## src/rtl/regfile_wb_arbiter.sv

```systemverilog
// Register-file writeback arbiter. It merges the ALU writeback port (A), which cannot
// be stalled, with a buffered load/multiply port (B) onto one registered write port.
module regfile_wb_arbiter #(
    parameter int STARVE_LIMIT = 3
) (
    input  logic        clk_in,
    input  logic        reset_n,
    input  logic        a_valid,
    input  logic [4:0]  a_rd,
    input  logic [31:0] a_data,
    input  logic        b_valid,
    output logic        b_ready,
    input  logic [4:0]  b_rd,
    input  logic [31:0] b_data,
    output logic        reg_write,
    output logic [4:0]  write_register,
    output logic [31:0] data_to_write,
    input  logic [4:0]  query_rs1,
    input  logic [4:0]  query_rs2,
    output logic        rs1_hazard,
    output logic        rs2_hazard,
    output logic        stall_req,
    output logic        drop_err
);
    localparam int CW = (STARVE_LIMIT < 1) ? 1 : $clog2(STARVE_LIMIT + 1);
    localparam logic [CW-1:0] LIMIT = CW'(STARVE_LIMIT);

    // Two-entry FIFO kept as a shift register: entry 0 is always the head.
    logic [1:0]        r_valid;
    logic [1:0]        r_squash;
    logic [1:0][4:0]   r_rd;
    logic [1:0][31:0]  r_data;
    logic [CW-1:0]     r_starve;
    logic              r_stall;
    logic              r_drop;
    logic              r_regWrite;
    logic [4:0]        r_wr;
    logic [31:0]       r_wd;

    logic [1:0]        w_count;
    logic              w_bAccept;
    logic              w_enq;
    logic              w_aReq;
    logic              w_aWin;
    logic              w_pop;
    logic              w_drop;
    logic [1:0]        w_nValid;
    logic [1:0]        w_nSquash;
    logic [1:0][4:0]   w_nRd;
    logic [1:0][31:0]  w_nData;
    logic [CW-1:0]     w_starveNext;

    assign w_count   = {r_valid[0] & r_valid[1], r_valid[0] ^ r_valid[1]};
    assign b_ready   = ~w_count[1];
    assign w_bAccept = b_valid & b_ready;
    assign w_enq     = w_bAccept & (b_rd != 5'd0);
    assign w_aReq    = a_valid & (a_rd != 5'd0);
    assign w_aWin    = w_aReq & ~r_stall;
    assign w_pop     = ~w_aWin & r_valid[0];
    assign w_drop    = w_aReq & r_stall;

    // Squash only entries already queued; a same-cycle enqueue is younger than A.
    always_comb begin
        w_nValid  = r_valid;
        w_nSquash = r_squash;
        w_nRd     = r_rd;
        w_nData   = r_data;
        if (w_aWin) begin
            for (int i = 0; i < 2; i++) begin
                if (r_valid[i] && (r_rd[i] == a_rd)) w_nSquash[i] = 1'b1;
            end
        end
        if (w_pop) begin
            w_nValid   = {1'b0, r_valid[1]};
            w_nSquash  = {1'b0, r_squash[1]};
            w_nRd[0]   = r_rd[1];
            w_nData[0] = r_data[1];
        end
        if (w_enq) begin
            if (w_nValid[0]) begin
                w_nValid[1]  = 1'b1;
                w_nSquash[1] = 1'b0;
                w_nRd[1]     = b_rd;
                w_nData[1]   = b_data;
            end else begin
                w_nValid[0]  = 1'b1;
                w_nSquash[0] = 1'b0;
                w_nRd[0]     = b_rd;
                w_nData[0]   = b_data;
            end
        end
    end

    always_comb begin
        w_starveNext = r_starve;
        if (w_pop || !r_valid[0]) begin
            w_starveNext = '0;
        end else if (w_aWin && (r_starve != LIMIT)) begin
            w_starveNext = r_starve + 1'b1;
        end
    end

    function automatic logic hazardFor(input logic [4:0] q);
        logic hit;
        hit = 1'b0;
        for (int i = 0; i < 2; i++) begin
            if (r_valid[i] && !r_squash[i] && (r_rd[i] == q)) hit = 1'b1;
        end
        if (w_bAccept && (b_rd == q)) hit = 1'b1;
        if (r_regWrite && (r_wr == q)) hit = 1'b1;
        return reset_n && (q != 5'd0) && hit;
    endfunction

    always_comb begin
        rs1_hazard = hazardFor(query_rs1);
        rs2_hazard = hazardFor(query_rs2);
    end

    always_ff @(posedge clk_in or negedge reset_n) begin
        if (!reset_n) begin
            r_valid    <= '0;
            r_squash   <= '0;
            r_rd       <= '0;
            r_data     <= '0;
            r_starve   <= '0;
            r_stall    <= 1'b0;
            r_drop     <= 1'b0;
            r_regWrite <= 1'b0;
            r_wr       <= '0;
            r_wd       <= '0;
        end else begin
            r_valid  <= w_nValid;
            r_squash <= w_nSquash;
            r_rd     <= w_nRd;
            r_data   <= w_nData;
            r_starve <= w_starveNext;
            r_stall  <= (w_starveNext == LIMIT);
            if (w_drop) r_drop <= 1'b1;
            if (w_aWin) begin
                r_regWrite <= 1'b1;
                r_wr       <= a_rd;
                r_wd       <= a_data;
            end else if (w_pop) begin
                r_regWrite <= ~r_squash[0];
                r_wr       <= r_rd[0];
                r_wd       <= r_data[0];
            end else begin
                r_regWrite <= 1'b0;
            end
        end
    end

    assign reg_write      = r_regWrite;
    assign write_register = r_wr;
    assign data_to_write  = r_wd;
    assign stall_req      = r_stall;
    assign drop_err       = r_drop;
endmodule

```

## config.mk

```make
export PLATFORM = ihp-sg13g2
export DESIGN_NAME = regfile_wb_arbiter
export DESIGN_NICKNAME = d
export VERILOG_FILES = /design/src/rtl/regfile_wb_arbiter.sv
export SDC_FILE = /design/constraint.sdc
export NUM_CORES = 1
export LEC_CHECK = 0
export BUFFER_PORTS_ARGS = -buffer_cell sg13g2_buf_2
export CAP_MARGIN = 25
export CELL_PAD_IN_SITES_DETAIL_PLACEMENT = 1
export CELL_PAD_IN_SITES_GLOBAL_PLACEMENT = 1
export CORE_MARGIN = 20
export CORE_UTILIZATION = 25
export DETAILED_ROUTE_END_ITERATION = 8
export PLACE_DENSITY = 0.56
export SLEW_MARGIN = 20
export SYNTH_ARGS = -nofsm -noshare
export SYNTH_HDL_FRONTEND = slang
export SYNTH_SLANG_ARGS = --single-unit
```

## constraint.sdc

```tcl
create_clock -name clk_in -period 1.8 [get_ports clk_in]
set_input_delay 0.09 -clock clk_in [delete_from_list [all_inputs] [get_ports clk_in]]
set_output_delay 0.09 -clock clk_in [all_outputs]
set_load 0.005 [all_outputs]
```

Yosys cells after proc, flatten, opt, wreduce, memory -nomap -nowiden:

Cells that the tools add are included.

* register bits after elaboration: 120
* input bits: 88
* output and inout bits: 43

* add/subtract/negate cells: 1
* eq/ne operators: 12
* multiplexer cells: 32
* bitwise gates (word level): 11
* reduce and logical (&&, ||, !) cells: 27

Operators with widths (count)
* $mux 32: 5
* $eq 5x5->1: 10
* $mux 5: 5
* $reduce_bool 5->1: 4
* $logic_and 1x1->1: 17
* $mux 1: 15
* $mux 2: 7
* $and 1x1->1: 7
* $not 1->1: 4
* $logic_not 1->1: 3
* $add 2x1->2 const B: 1
* $eq 2x2->1 const B: 1
* $ne 2x2->1 const B: 1
* $reduce_and 2->1: 1
* $reduce_bool 2->1: 1
* $logic_or 1x1->1: 1

Depth between registers and ports, before layout:

Gate-level depths: netlist of run 1.

* depth after elaboration: 8
* mapped depth: 9

Least setup slack after synthesis of run 1:

OpenSTA, ideal clock, no wires.

* kind: reg-to-reg
* start: register r_valid[0]
* end: register r_rd[5] in the netlist's numbering
* library setup time: 119 ps
* arrival: 988 ps
* data required time: 1681 ps
* path slack: 694 ps
* stages on the path, launching flop included: 9
* clock period less this slack: 1106 ps
* cell sequence: dfrbpq_1 > buf_16 > a221oi_1 > buf_2 > nand3_1 > buf_4 > buf_16 > buf_16 > mux2_1

* cells in the longest elaborated chain, start to end: 5
* elaborated cells between the ends (all ways): 7
* those cells by class: mux: 1; bitwise: 5; reduce/logical: 1

RTL lines
* start, declared: line 29 `logic [1:0] r_valid;`
* start signal, assigned: line 132 `r_valid <= w_nValid;`
* $and 1x1->1: line 53 `assign w_count = {r_valid[0] & r_valid[1], r_valid[0] ^ r_valid[1]};`
* $not 1->1: line 54 `assign b_ready = ~w_count[1];`
* $and 1x1->1: line 55 `assign w_bAccept = b_valid & b_ready;`
* $and 1x1->1: line 56 `assign w_enq = w_bAccept & (b_rd != 5'd0);`
* $reduce_and 2->1 (no line) (*)
* end signal, assigned: line 134 `r_rd <= w_nRd;`
* end, declared: line 31 `logic [1:0][4:0] r_rd;`

Mark *: on every way between the ends. The rest lies on a longest branch, timed or not.
A chain may end at the register's enable or synchronous reset.

Final worst setup path of run 1:

* start: register r_valid[0]
* end: output rs2_hazard

* cells in the longest elaborated chain, start to end: 7
* elaborated cells between the ends (all ways): 11
* those cells by class: mux: 4; bitwise: 3; reduce/logical: 4

RTL lines
* $logic_and 1x1->1 / $and 1x1->1 (equally long branches): line 107, 53
* $logic_and 1x1->1 / $not 1->1 (equally long branches): line 107, 54
* $mux 1 / $and 1x1->1 (equally long branches): line 107, 55
* $mux 1 / $logic_and 1x1->1 (equally long branches): line 107, 109
* $mux 1 (*): line 109 `if (w_bAccept && (b_rd == q)) hit = 1'b1;`
* $mux 1 (*): line 110 `if (r_regWrite && (r_wr == q)) hit = 1'b1;`
* $logic_and 1x1->1 (*): line 111 `return reset_n && (q != 5'd0) && hit;`
* end, declared: line 21 `output logic rs2_hazard,`

Marks and branches as above.

==> flow_summary.toml, run 1 <==
[logic_synthesis]
synth_top_area_frac = 0.542
synth_top_area_cell = "dfrbpq_1"
synth_cells = 589
synthTopCellsByArea = "dfrbpq_1 (54%), nand2_1 (7.7%), mux2_1 (6.0%)"
yosysSeqAreaShare = 0.542
ys.flop_type = "dfrbpq_1"
synthesis.area_mm2 = 0.0108
yosysWarnings = 1
syn_area_per_cell_um2 = 18.4
synth_cell_type_count = 28
synth_seq_cells = 120
postSynthNetCount = 677

[placement]
port_buffers = 130
place_congestion = 0.541
pre_cts_slack_ns = 0.168
dpl_cell_area_mm2 = 0.0119
hpwl_um = 20900

[sta]
tns_ns = 0
relSlewSlack = 0.845
drv_slew = 0
period_needed_ns = 1.58
timing.final.crit_share = 0.878
fmax_ghz = 0.633
tightestPinTransition_ns = 0.389
setup_slack_ns = 0.219
drv_fanout = 1
clock_skew_ns = 0.00575
rsz0062_at_grt = "no"
hold_violations = 0
setup_violations = 0

[clock_tree]
numCtsBuffers = 49
ctsRootBufferMaster = "buf_8"
cts.path.max_buffers = 3
cts_max_level = 5
path_clk_slew_ns = 0.02
clock_latency_ns = 0.37
cts_tree = "built"
clock-sinks = 120

[critical_path]
cp_num_buf_inv = 3
crit_path_max_incr_delay_ns = 0.24
critPathMaxFanout = 8
cp_data_required_time_ns = 1.71
critPathCaptureType = "primary output"
critPathKind = "register to primary output"
startpoint_type = "register"
path_cells = "buf_1 -> buf_2 -> nand2b_1 -> nor3_1 -> nor4_1 -> nor2_1 -> buf_2"
cpMostUsedCell = "buf_2"
cp_top_family = "simple AND/OR/NAND/NOR gates"
crit_arrival_ns = 1.49
slowest_stage = "dfrbpq_1"

[cells_and_area]
final_common_cell = "buf_2"
layout-drive-gt1-share = 0.211
syn_to_final_growth_pct = 35.1
diodes = 0
stdcell_area_mm2 = 0.0147
fill_cells = 2940
nets = 953
multi_input_area_mm2 = 0.00422
regArea_mm2 = 0.00588
final_cell_mix = "buf_2 (131), dfrbpq_1 (120), nand2_1 (115), dlygate4sd3_1 (75), buf_1 (75)"

[detailed_routing]
drc_errors = 0
wl_um = 27800
drt_iter0_drc = 159
vias_per_cell = 5.67
first_pass_iters = 4
post_drt_wl_per_cell_um = 31.9
ant_nets = 0
dr_total_vias = 4936

[power]
seqPwrFrac = 0.482
pwr_density_cell_mw_per_mm2 = 799
leakage_uw = 1.78
p_clk_frac = 0.316
switching_power_uw = 2730
vdd_ir_drop_max_v = 0.0101
comb_power_share = 0.202
switching_share = 0.233
intPower_uw = 8980

[floorplanning]
die_h_um = 248
die_w_um = 248
taps = 0
core-area_mm2 = 0.0424
ios = 131
start_util = 0.256
die_area_mm2 = 0.0616
row_count = 54

[grt]
grt_antenna_before_repair = 0
grt_use_total = 0.0602
overflow = 0
grt_max_degree = 17
first_global_vias = 5681
grt_pass1_wl_um = 41800

[min_path]
hold_path_class = "input port to register"

[status]
violations = "max-fanout violations"
status = "finished, violations left"

[run]
max_cap_violations = 0
==> sequential cells by signal, summed over array words and instances, names as in the netlist <==
name            count
r_squash            2
r_valid             2
data_to_write      32
reg_write           1
r_rd               10
write_register      5
stall_req           1
drop_err            1
r_data             64
r_starve            2
==> logic make-up (layout without fill, tap and decap cells) <==
group           count (synthesis)  after routing  share of synthesized area
flops                         120            120                      0.542
simple gates                  195            195                      0.150
mux                            36             36                     0.0602
compound gates                125            125                      0.112
xor+xnor                       50             50                     0.0669
buf+inv                        63            345                     0.0686
==> layer usage <==
layer | vias to the layer above | global-route usage | wire, µm
Metal4 | 2 | 0 | 76
Metal3 | 22 | 0.101 | 12900
Metal2 | 2254 | 0.144 | 14800
Metal1 | 2658 | - | -
Metal5 | - | 0 | 11
==> area by class of cell <==
class | instances | share of cell area
Clock buffer | 49 | 0.103
Clock inverter | 8 | 0.00297
Inverter | 6 | 0.00223
Multi-Input combinational cell | 406 | 0.288
Sequential cell | 120 | 0.401
Timing Repair Buffer | 282 | 0.203
==> tightest hold or removal path: cells and delay by family <==
kind / cells / cell delay (ns)
AND/OR/NAND/NOR: 1 / 0.11
AO/OA/AOI/OAI: 1 / 0.09
buffers and inverters: 2 / 0.11
==> cells in the mapped netlist, types with 8 or more instances <==
cell type / number
mux2_1: 36
o21ai_1: 42
nor4_1: 8
dfrbpq_1: 120
and2_1: 38
buf_1: 31
xor2_1: 27
a21oi_1: 42
nand2_1: 115
xnor2_1: 23
a22oi_1: 37
buf_4: 10
==> worst paths after layout <==
| kind | start | endpoint | slack [ns] | cells after the start |
|---|---|---|---|---|
| worst max register to register | r_valid[0] | r_data[56] | 0.34 | 5 |
| worst min register to register | r_data[23] | r_data[23] | 0.27 | 2 |
| min in group asynchronous | reset_n | data_to_write[19] | 0.19 | 2 |
| max in group asynchronous | reset_n | r_rd[7] | 1.18 | 3 |
| worst min-delay path | b_valid | r_valid[0] | 0.08 | 4 |
| worst max-delay path | r_valid[0] | rs2_hazard | 0.22 | 7 |
==> power by group through the flow <==
stage	Clock [µW]	Combinational, µW	Sequential, µW
floorplan	0	1760	5430
global placement	0	2270	5680
detailed placement	0	2310	5680
CTS	3750	2420	5660
global route	3880	2680	5750
finish	3700	2370	5640
==> metrics by stage <==
stage | utilization | power [µW] | hold WS, ns | cells
global route | 0.345 | 12300 | 0.0889 | 871
detailed placement | 0.280 | 7990 | 0.254 | 739
finish | 0.345 | 11700 | 0.0808 | 871
CTS | 0.345 | 11800 | 0.0593 | 871
global placement | 0.280 | 7950 | 0.251 | 739
floorplan | - | 7190 | 0.186 | 589
==> repair_timing <==
| action | CTS | global route |
|---|---|---|
| gates resized for setup | 0 | 1 |
| hold buffers | 75 | 0 |
| endpoints found under the setup margin | 0 | 1 |
| setup buffers | 0 | 0 |
| endpoints found under the hold margin | 110 | 0 |
(Power assumes the default switching activity.)
==> run 2, diff against run 1 <==
- CORE_UTILIZATION: 25 -> 48
- PLACE_DENSITY: 0.56 -> 0.93
- clock period: 1.8 -> 1.9 ns (I/O delays scaled with it)
==> flow_summary.toml, run 2 (synthesis gave the netlist of run 1 again) <==
[detailed_routing]
dr_total_vias = 5573
drt_iter0_drc = 333
ant_nets = 0
drc_errors = 0
wl_um = 31200
post_drt_wl_per_cell_um = 35.8
vias_per_cell = 6.41
first_pass_iters = 6

[sta]
clock_skew_ns = 0.00992
drv_slew = 0
rsz0062_at_grt = "no"
tns_ns = 0
setup_slack_ns = 0.168
period_needed_ns = 1.73
fmax_ghz = 0.577
tightestPinTransition_ns = 0.429
hold_violations = 0
hold_ws_ns = 0.0976
relSlewSlack = 0.829
setup_violations = 0
drv_fanout = 1
timing.final.crit_share = 0.911

[cells_and_area]
syn_to_final_growth_pct = 35.2
final_cell_mix = "buf_2 (139), dfrbpq_1 (120), nand2_1 (114), dlygate4sd3_1 (75), buf_1 (65)"
fin_util = 0.664
diodes = 0
regMostFlops = "r_data"
nets = 951
fill_cells = 1311
final_common_cell = "buf_2"
layout-drive-gt1-share = 0.223
largest_reg_flops = 64

[placement]
place_congestion = 0.577
pre_cts_slack_ns = 0.244
hpwl_um = 19600
port_buffers = 130

[grt]
grt_use_total = 0.114
overflow = 0
grt_antenna_before_repair = 0
first_global_vias = 5880
grt_pass1_wl_um = 46600
grt_max_degree = 17

[critical_path]
r2r_end = "r_data[18]"
startpoint_type = "register"
reg2regPathDepth = 6
critPathMaxFanout = 8
cpMostUsedCell = "buf_2"
slowest_stage = "dfrbpq_1"
critPathKind = "register to primary output"
critPathCaptureType = "primary output"
r2r-start = "r_valid[1]"
cp_data_required_time_ns = 1.80
path_cells = "buf_2 -> buf_2 -> nand2_2 -> nand4_1 -> nor4_1 -> nor4_1 -> nor2_1 -> buf_2"
crit_start = "r_valid[0]"
reg2reg_setup_slack_ns = 0.17
crit_arrival_ns = 1.64
crit_path_max_incr_delay_ns = 0.26

[floorplanning]
row_count = 39
die_area_mm2 = 0.0362
start_util = 0.491
die_w_um = 190
die_h_um = 190
ios = 131
core-area_mm2 = 0.0221
taps = 0

[min_path]
worstHoldStart = "b_valid"
hold-path-cell-count = 4
hold_path_class = "input port to register"
min_to = "r_valid[0]"

[clock_tree]
path_clk_slew_ns = 0.02
ctsRootBufferMaster = "buf_8"
numCtsBuffers = 49
clock-sinks = 120
clock_latency_ns = 0.37
cts_max_level = 5
cts.path.max_buffers = 3
cts_tree = "built"

[status]
status = "finished, violations left"
violations = "max-fanout violations"

[run]
max_cap_violations = 0

[power]
pwr_density_cell_mw_per_mm2 = 777
vdd_ir_drop_max_v = 0.00993
leakage_uw = 0.507
==> run 2: layer usage <==
layer | global-route usage | routed length, µm | part of all wire
Metal2 | 0.324 | 17800 | 0.57
Metal3 | 0.150 | 11900 | 0.38
Metal4 | 0.00482 | 1450 | 0.046
Metal5 | 0 | 0 | 0
==> run 2: worst max-delay path by stage <==
| stage | end | slack [ns] |
|---|---|---|
| 2_1_floorplan | r_rd[5] | 0.79 |
| 3_3_place_gp | r_data[49] | 0.30 |
| 3_5_place_dp | r_data[18] | 0.24 |
| 4_1_cts | rs1_hazard | 0.02 |
| 5_1_grt | rs1_hazard | 0.06 |
| 6_report | rs1_hazard | 0.17 |
==> run 2: area by class of cell <==
type                       count  area (µm²)  share of cell area
clock buffer                  49        1500               0.103
clock inverter                 8        43.5             0.00297
inverter                       6        32.7             0.00223
multi-input combinational    406        4230               0.289
sequential                   120        5880               0.401
timing repair buffer         280        2970               0.203
==> run 2: timing repair <==
| item | 4_1_cts | 5_1_grt |
|---|---|---|
| hold buffers | 75 | 0 |
| setup buffers | 0 | 0 |
| gates resized for setup | 1 | 3 |
| endpoints found under the hold margin | 107 | 0 |
| cloned | 0 | 0 |
| setup endpoints to repair | 1 | 3 |
==> run 2: where the power goes <==
| group | internal, µW | total, µW | switching (µW) |
|---|---|---|---|
| combinational | 1140 | 2400 | 1260 |
| clock | 2500 | 3550 | 1050 |
| sequential | 4870 | 5450 | 578 |
| total | 8510 | 11400 | 2890 |
==> run 2: critical path, delay by kind of cell (launching register included) <==
family | cells | cell delay [ns]
flops | 1 | 0.26
simple gates | 5 | 0.58
buf+inv | 3 | 0.44
==> run 2: stage by stage <==
step | total power, µW | instance area, µm² | cells
2_1_floorplan | 6810 | 10800 | 589
3_3_place_gp | 7360 | 11900 | 737
3_5_place_dp | 7570 | 11900 | 737
4_1_cts | 11300 | 14700 | 869
5_1_grt | 11800 | 14700 | 869
6_report | 11400 | 14700 | 869
==> run 3, diff against run 2 <==
- CORE_UTILIZATION: 48 -> 35
- PLACE_DENSITY: 0.93 -> 0.72
==> flow_summary.toml, run 3 (synthesis gave the netlist of run 1 again) <==
[sta]
clock_skew_ns = 0.00503
timing.final.crit_share = 0.919
setup_violations = 0
tightestPinTransition_ns = 0.400
relSlewSlack = 0.841
fmax_ghz = 0.573
hold_violations = 0
rsz0062_at_grt = "no"
period_needed_ns = 1.75
drv_fanout = 1
tns_ns = 0
drv_slew = 0

[clock_tree]
cts_max_level = 5
ctsRootBufferMaster = "buf_8"
cts.path.max_buffers = 3
clock_latency_ns = 0.36
cts_tree = "built"
clock-sinks = 120
numCtsBuffers = 49
path_clk_slew_ns = 0.02

[critical_path]
startpoint_type = "register"
critPathCaptureType = "primary output"
critPathKind = "register to primary output"
critPathMaxFanout = 8
crit_arrival_ns = 1.65
cp_data_required_time_ns = 1.80

[floorplanning]
die_w_um = 216
start_util = 0.363
core-area_mm2 = 0.0299
row_count = 45
ios = 131
die_h_um = 216
die_area_mm2 = 0.0467
taps = 0

[status]
status = "finished, violations left"
violations = "max-fanout violations"

[cells_and_area]
syn_to_final_growth_pct = 35.2
nets = 951
largest_reg_flops = 64
layout-drive-gt1-share = 0.216
final_cell_mix = "buf_2 (135), dfrbpq_1 (120), nand2_1 (115), dlygate4sd3_1 (76), buf_1 (69)"
regMostFlops = "r_data"
diodes = 0
fin_cells = 869
final_common_cell = "buf_2"

[grt]
grt_pass1_wl_um = 41700
first_global_vias = 5753
overflow = 0
grt_max_degree = 17
grt_antenna_before_repair = 0
grt_use_total = 0.0774

[min_path]
hold_path_class = "input port to register"

[detailed_routing]
route.metal3.wl_um = 11200
wl_um = 27200
ant_nets = 0
dr_wl_metal4_um = 381
drt_iter0_drc = 247
dr_total_vias = 5186
vias_per_cell = 5.97
metal2_length_um = 15600
drc_errors = 0
first_pass_iters = 4
post_drt_wl_per_cell_um = 31.3

[power]
leakage_uw = 1.00
vdd_ir_drop_max_v = 0.00558
pwr_density_cell_mw_per_mm2 = 758
finalPower_uw = 11100

[placement]
dpl.cell_count = 736
hpwl_um = 19900
place_congestion = 0.560
port_buffers = 130

[run]
max_cap_violations = 0
==> run 3: changes by cell type in the layout (fill, tap and decap cells not counted), sizes merged <==
| cell | delta |
|---|---|
| buf | -1 |
| dlygate4sd3 | +1 |
==> run 3: critical path, stage by stage, from the launching register on <==
cell      delay (ns)
dfrbpq_1        0.21
buf_1           0.15
buf_2           0.15
nand2_1         0.10
nand4_1         0.17
nor4_2          0.22
nor4_1          0.10
nor2_1          0.09
buf_2           0.10
==> run 3: per-layer routing <==
metal   global-route usage  share of wire  vias to the layer above
Metal1                   -              -                     2651
Metal2               0.204           0.57                     2473
Metal3               0.115           0.41                       62
Metal4             0.00112          0.014                        0
Metal5                   0              0                        -
==> run 3: worst paths after layout <==
| path | cells after the start | startpoint | slack [ns] | end |
|---|---|---|---|---|
| setup / recovery | 8 | r_valid[0] | 0.15 | rs1_hazard |
| hold / removal | 4 | b_valid | 0.08 | r_valid[0] |
| setup reg to reg | 8 | r_valid[0] | 0.34 | data_to_write[22] |
| hold reg to reg | 2 | r_data[27] | 0.28 | r_data[27] |
| max in group asynchronous | 5 | reset_n | 0.87 | data_to_write[0] |
| min in group asynchronous | 2 | reset_n | 0.33 | r_data[52] |
==> run 3: cell type report <==
type                            instances  area (µm²)
Clock inverter                          8        43.5
Sequential cell                       120        5880
Timing Repair Buffer                  280        2970
Multi-Input combinational cell        406        4230
Clock buffer                           49        1500
Fill cell                            1933       15200
Inverter                                6        32.7
==> run 3: where the power goes <==
| group | total, µW | internal, µW | switching (µW) |
|---|---|---|---|
| Sequential | 5350 | 4870 | 482 |
| Combinational | 2260 | 1130 | 1130 |
| Clock | 3500 | 2500 | 999 |
==> run 3: timing repair <==
action / CTS / global route
hold buffers: 76 / 0
resized for setup: 0 / 2
endpoints found under the hold margin: 111 / 0
setup endpoints to repair: 0 / 1
setup buffers: 0 / 0
==> run 3: per-stage QoR <==
step | setup WS [ns] | utilization | hold WS, ns | area [µm²]
6_report | 0.154 | 0.491 | 0.0839 | 14700
5_1_grt | 0.0373 | 0.491 | 0.0946 | 14700
4_1_cts | 0.0225 | 0.490 | 0.0739 | 14600
3_5_place_dp | 0.338 | 0.397 | 0.260 | 11900
3_3_place_gp | 0.439 | 0.397 | 0.256 | 11900
2_1_floorplan | 0.794 | - | 0.191 | 10800
